$ cat src/rtl/compfifo_readout_arb.sv
// Round-robin readout of per-fiber comparator FIFOs into a framed 16-bit GbE stream.
// Optional FRAME_CHECKSUM_EN adds an XOR checksum word (state CKS) before the trailer.
module compfifo_readout_arb #(
    parameter int NFIB    = 7,
    parameter int NWORDS  = 9,
    parameter int TIMEOUT = 255
)(
    input  logic                fabric_clk,
    input  logic                reset,
    input  logic                enable,
    input  logic [NFIB-1:0]     fifo_dav,
    input  logic [48*NFIB-1:0]  fifo_dout,
    output logic [NFIB-1:0]     fifo_rd_en,
    input  logic                tx_ready,
    output logic                tx_valid,
    output logic [15:0]         tx_dat,
    output logic                tx_sof,
    output logic                tx_eof,
    output logic                busy,
    output logic [2:0]          grant,
    output logic [15:0]         frame_count
);

    localparam int WW = $clog2(TIMEOUT + 1);

    typedef enum logic [3:0] {
        S_IDLE,
        S_ARB,
        S_HDR0,
        S_HDR1,
        S_RD,
        S_LAT,
        S_W2,
        S_W1,
        S_W0,
`ifdef FRAME_CHECKSUM_EN
        S_CKS,
`endif
        S_TRL
    } state_t;

    state_t        r_state;
    logic [2:0]    r_grant;
    logic [2:0]    r_ptr;
    logic [WW-1:0] r_wait;
    logic [3:0]    r_wcnt;
    logic          r_trunc;
    logic [31:0]   r_lo;
    logic [15:0]   r_fc;
    logic          r_valid;
    logic [15:0]   r_dat;
    logic          r_sof;
    logic          r_eof;
`ifdef FRAME_CHECKSUM_EN
    logic [15:0]   r_cks;
`endif

    logic          w_xfer;
    logic          w_any;
    logic [2:0]    w_pick;
    logic [47:0]   w_dout;

    function automatic logic [2:0] f_pick(
        input logic [NFIB-1:0] dav,
        input logic [2:0]      ptr
    );
        logic [2:0] v_sel;
        logic [2:0] v_ix;
        v_sel = ptr;
        for (int k = NFIB - 1; k >= 0; k--) begin
            v_ix = 3'((int'(ptr) + k) % NFIB);
            if (dav[v_ix]) v_sel = v_ix;
        end
        return v_sel;
    endfunction

    function automatic logic [15:0] f_trl(
        input logic       t,
        input logic [3:0] n
    );
        return {8'hEF, t, 3'b000, n};
    endfunction

    assign w_xfer = r_valid & tx_ready;
    assign w_any  = |fifo_dav;
    assign w_pick = f_pick(fifo_dav, r_ptr);

    always_comb begin
        w_dout = '0;
        for (int i = 0; i < NFIB; i++)
            if (r_grant == 3'(i)) w_dout = fifo_dout[48*i +: 48];
    end

    // Decoded from state so the FIFO word lands exactly in LAT.
    assign fifo_rd_en = (r_state == S_RD && fifo_dav[r_grant])
                      ? (NFIB'(1) << r_grant) : '0;

    always_ff @(posedge fabric_clk or negedge reset) begin
        if (!reset) begin
            r_state <= S_IDLE;
            r_grant <= '0;
            r_ptr   <= '0;
            r_wait  <= '0;
            r_wcnt  <= '0;
            r_trunc <= 1'b0;
            r_lo    <= '0;
            r_fc    <= '0;
            r_valid <= 1'b0;
            r_dat   <= '0;
            r_sof   <= 1'b0;
            r_eof   <= 1'b0;
`ifdef FRAME_CHECKSUM_EN
            r_cks   <= '0;
`endif
        end else begin
            unique case (r_state)
                S_IDLE: begin
                    if (enable && w_any) r_state <= S_ARB;
                end
                S_ARB: begin
                    if (w_any) begin
                        r_grant <= w_pick;
                        r_wcnt  <= '0;
                        r_wait  <= '0;
                        r_trunc <= 1'b0;
`ifdef FRAME_CHECKSUM_EN
                        r_cks   <= '0;
`endif
                        r_valid <= 1'b1;
                        r_sof   <= 1'b1;
                        r_dat   <= 16'hBC00 | {13'd0, w_pick};
                        r_state <= S_HDR0;
                    end else begin
                        r_state <= S_IDLE;
                    end
                end
                S_HDR0: begin
                    if (w_xfer) begin
                        r_sof   <= 1'b0;
                        r_dat   <= r_fc;
                        r_state <= S_HDR1;
                    end
                end
                S_HDR1: begin
                    if (w_xfer) begin
                        r_valid <= 1'b0;
                        r_state <= S_RD;
                    end
                end
                S_RD: begin
                    if (fifo_dav[r_grant]) begin
                        r_state <= S_LAT;
                    end else if (r_wait == WW'(TIMEOUT - 1)) begin
                        r_trunc <= 1'b1;
                        r_valid <= 1'b1;
`ifdef FRAME_CHECKSUM_EN
                        r_dat   <= r_cks;
                        r_state <= S_CKS;
`else
                        r_dat   <= f_trl(1'b1, r_wcnt);
                        r_eof   <= 1'b1;
                        r_state <= S_TRL;
`endif
                    end else begin
                        r_wait <= r_wait + 1'b1;
                    end
                end
                S_LAT: begin
                    r_lo    <= w_dout[31:0];
                    r_wcnt  <= r_wcnt + 4'd1;
                    r_wait  <= '0;
                    r_valid <= 1'b1;
                    r_dat   <= w_dout[47:32];
                    r_state <= S_W2;
                end
                S_W2: begin
                    if (w_xfer) begin
`ifdef FRAME_CHECKSUM_EN
                        r_cks   <= r_cks ^ r_dat;
`endif
                        r_dat   <= r_lo[31:16];
                        r_state <= S_W1;
                    end
                end
                S_W1: begin
                    if (w_xfer) begin
`ifdef FRAME_CHECKSUM_EN
                        r_cks   <= r_cks ^ r_dat;
`endif
                        r_dat   <= r_lo[15:0];
                        r_state <= S_W0;
                    end
                end
                S_W0: begin
                    if (w_xfer) begin
`ifdef FRAME_CHECKSUM_EN
                        r_cks <= r_cks ^ r_dat;
`endif
                        if (r_wcnt < 4'(NWORDS)) begin
                            r_valid <= 1'b0;
                            r_state <= S_RD;
                        end else begin
`ifdef FRAME_CHECKSUM_EN
                            r_dat   <= r_cks ^ r_dat;
                            r_state <= S_CKS;
`else
                            r_dat   <= f_trl(1'b0, r_wcnt);
                            r_eof   <= 1'b1;
                            r_state <= S_TRL;
`endif
                        end
                    end
                end
`ifdef FRAME_CHECKSUM_EN
                S_CKS: begin
                    if (w_xfer) begin
                        r_dat   <= f_trl(r_trunc, r_wcnt);
                        r_eof   <= 1'b1;
                        r_state <= S_TRL;
                    end
                end
`endif
                S_TRL: begin
                    if (w_xfer) begin
                        r_valid <= 1'b0;
                        r_eof   <= 1'b0;
                        r_dat   <= '0;
                        r_fc    <= r_fc + 16'd1;
                        r_ptr   <= (r_grant == 3'(NFIB - 1))
                                 ? 3'd0 : r_grant + 3'd1;
                        r_state <= S_IDLE;
                    end
                end
                default: r_state <= S_IDLE;
            endcase
        end
    end

    assign tx_valid    = r_valid;
    assign tx_dat      = r_dat;
    assign tx_sof      = r_sof;
    assign tx_eof      = r_eof;
    assign busy        = (r_state != S_IDLE);
    assign grant       = r_grant;
    assign frame_count = r_fc;

endmodule

$ cat config.mk
export PLATFORM = asap7
export DESIGN_NAME = compfifo_readout_arb
export DESIGN_NICKNAME = d
export VERILOG_FILES = /design/src/rtl/compfifo_readout_arb.sv
export SDC_FILE = /design/constraint.sdc
export NUM_CORES = 1
export LEC_CHECK = 0
export BUFFER_PORTS_ARGS = -buffer_cell BUFx4_ASAP7_75t_R
export CAP_MARGIN = 15
export CORE_MARGIN = 1
export CORE_UTILIZATION = 51
export CORNER = WC
export DETAILED_ROUTE_END_ITERATION = 6
export GPL_TIMING_DRIVEN = 1
export HOLD_SLACK_MARGIN = 5.0
export PLACE_DENSITY = 0.87
export SYNTH_ARGS = -nofsm -noshare
export SYNTH_HDL_FRONTEND = slang
export SYNTH_SLANG_ARGS = --single-unit
$ cat constraint.sdc
# times in ps, capacitances in fF
create_clock -name fabric_clk -period 885 [get_ports fabric_clk]
set_input_delay 88.5 -clock fabric_clk [delete_from_list [all_inputs] [get_ports fabric_clk]]
set_output_delay 88.5 -clock fabric_clk [all_outputs]
set_load 10 [all_outputs]
==> impl_metrics.json <==
{
  "outcome": "finished clean",
  "final_util_pct": 71.9,
  "viasPerCell": 8.23,
  "holdWs_ps": 13.3,
  "slowest_stage": "AND3x1",
  "combPwrFrac_pct": 74.6,
  "power_uw": 890,
  "nFillCells": 1208,
  "fin_cells": 1470,
  "crit_family": "buffers and inverters",
  "yosys_warnings": 1,
  "setup.worst_path.class": "flip-flop to primary output",
  "skew_ps": 7.83,
  "setup_viol": 0,
  "syn_avg_cell_area_um2": 0.126,
  "cp_num_buf_inv": 3,
  "p_seq_share_pct": 19.5,
  "yosys_register_bits": 89,
  "ant_nets": 0,
  "first_global_vias": 11100,
  "globalRouteOverflowTotal": 0,
  "path_clk_slew_ps": 42,
  "num_io_pins": 393,
  "port-buffer-count": 392,
  "dr.pass1.iters": 5,
  "drive_gt1_share_pct": 48.8,
  "dieArea_um2": 295,
  "required_ps": 797,
  "grt_max_degree": 61,
  "worst-path-max-fanout": 25,
  "regArea_um2": 33.7,
  "ys_types": 34,
  "grt_setup_unrepaired": "false",
  "clock-sinks": 89,
  "worst_slew_pin_slew_ps": 269,
  "fmax_mhz": 1250,
  "num_vias": 12100,
  "power_switching_uw": 410,
  "mostFrequentLayoutCells": "401 x BUFx4, 95 x INVx1, 89 x DFFASRHQNx1, 89 x TIEHIx1, 70 x AO21x1",
  "path_common_cell": "AND3x1",
  "cpPeakStageDelay_ps": 148,
  "cts-root-buf": "BUFx4",
  "p_leak_nw": 1850,
  "final_common_cell": "BUFx4",
  "cts_hold_buffers": 0,
  "cp.arrival_ps": 713,
  "final_max_slew_viol_count": 0,
  "endpoint_kind": "primary output",
  "num_antenna_cells": 0,
  "async_flop_share_pct": 100,
  "cts_tree": "built",
  "dp_hpwl_um": 3360,
  "synth_top_area_cell": "DFFASRHQNx1",
  "area_delta_synth_final_pct": 37.6,
  "yosys-top-cells-area": "DFFASRHQNx1 29%, AO222x2 6.6%, OA21x2 5.7%, AO22x1 5.5%, BUFx2 5.3%",
  "hold_class": "input port to asynchronous set/reset pin",
  "synth_area_um2": 117,
  "clockBufferDepth": 2,
  "cts-resized-gates": 0,
  "place_inst": 1457,
  "cts_inserted_buffers": 9,
  "internal-power_uw": 477,
  "grt_usage_pct": 16.6,
  "gp_congestion": 0.631,
  "hold_viol_final": 0,
  "insertion_delay_ps": 97,
  "ys_seq_area_share_pct": 28.8,
  "postCtsSetupRepairBufs": 0,
  "chipWidth_um": 17.2,
  "start_kind": "flip-flop",
  "period_share_pct": 90.6,
  "synthCells": 929,
  "cap_violations": 0,
  "fp-row-count": 55,
  "pwr-share-clk_pct": 5.9,
  "sw_frac_of_total_pct": 46.1,
  "relSlewSlack_pct": 15.8,
  "path_cells": "INVx1 > AND3x1 > BUFx5 > AND3x1 > BUFx4",
  "dieHeight_um": 17.2,
  "m3WireLength_um": 1930,
  "wire_per_inst_um": 2.84,
  "htreeDepth": 3,
  "p_per_area_nw_per_um2": 5510,
  "drtIter0Drc": 446,
  "core_area_um2": 225,
  "drt-total-wl_um": 4170,
  "wl_m2_um": 1240,
  "multi_input_area_um2": 73.0,
  "irDropWorstVdd_mv": 3.58,
  "wl_m4_um": 784,
  "grt_pass1_wl_um": 6180,
  "drc_errors": 0,
  "synth-main-ff-cell": "DFFASRHQNx1",
  "nets": 1705,
  "initial_core_util_pct": 52.2,
  "setup_tns_ps": 0,
  "fin_crit_ps": 802,
  "synth.top_cell.area_share_pct": 28.8
}
routing by layer:
metal | part of all wire (%) | global-route usage, % | vias to the layer above
M1 | - | - | 4309
M2 | 30 | 35.7 | 6293
M3 | 46 | 31.9 | 1322
M4 | 19 | 8.18 | 179
M7 | 0 | 0 | -
M5 | 5.1 | 5.68 | 0
M6 | 0 | 0 | 0
synthesized netlist by cell type (all sizes together) (21+ instances only):
master,number
AO22,49
INV,99
AOI21,21
AND2,58
OA21,65
BUF,85
AO21,70
NAND2,31
OR4,49
DFFASRHQN,89
AND3,40
OR3,31
OA211,23
NOR2,23
AO32,43
AO222,44
flip-flops by register name (all words and copies together) (netlist names), 3 cells and up:
| signal | flops |
|---|---|
| grant | 3 |
| frame_count | 16 |
| r_lo | 32 |
| r_wcnt | 4 |
| r_wait | 8 |
| r_ptr | 3 |
| r_state | 4 |
| tx_dat | 16 |
path summary, 6_finish.rpt:
| check | slack, ps | depth (start not counted) | to | start |
|---|---|---|---|---|
| max in group asynchronous | 655 | 2 | r_wait[3] | reset |
| hold reg to reg | 85 | 1 | tx_dat[10] | tx_dat[10] |
| setup / recovery | 83 | 5 | fifo_rd_en[6] | grant[1] |
| setup reg to reg | 109 | 9 | frame_count[15] | r_state[2] |
| min in group fabric_clk | 60 | 3 | r_state[1] | tx_ready |
| hold / removal | 13 | 1 | tx_dat[4] | reset |
metrics by stage:
stage / cell area [um^2] / worst slack, ps
floorplan: 121 / 171
global placement: 160 / 140
detailed placement: 160 / 131
CTS: 161 / 106
global route: 161 / 71.1
finish: 161 / 83.1
power groups by stage:
| stage | Clock (mW) | Sequential (mW) | Combinational (mW) |
|---|---|---|---|
| finish | 0.0525 | 0.174 | 0.663 |
| global route | 0.0553 | 0.176 | 0.685 |
| CTS | 0.0524 | 0.173 | 0.655 |
| detailed placement | 0 | 0.176 | 0.653 |
| global placement | 0 | 0.175 | 0.649 |
| floorplan | 0 | 0.165 | 0.550 |
cell families (layout without fill, tap and decap cells):
group / after synthesis / count (layout) / share of synthesized area, %
AO/OA/AOI/OAI: 377 / 377 / 39.5
XOR/XNOR: 19 / 19 / 2.60
buffers and inverters: 184 / 527 / 9.00
flip-flops: 89 / 89 / 28.8
other: 1 / 89 / 0.0373
AND/OR/NAND/NOR: 259 / 259 / 20.1
layout make-up:
class / count / share of cell area (%)
tie: 89 / 2.41
tap: 110 / 1.99
sequential: 89 / 20.9
inverter: 99 / 2.72
clock inverter: 2 / 0.0994
multi-input combinational: 655 / 45.2
timing repair buffer: 415 / 25.9
clock buffer: 11 / 0.822
Note: power is estimated with default switching activity, not from simulation.
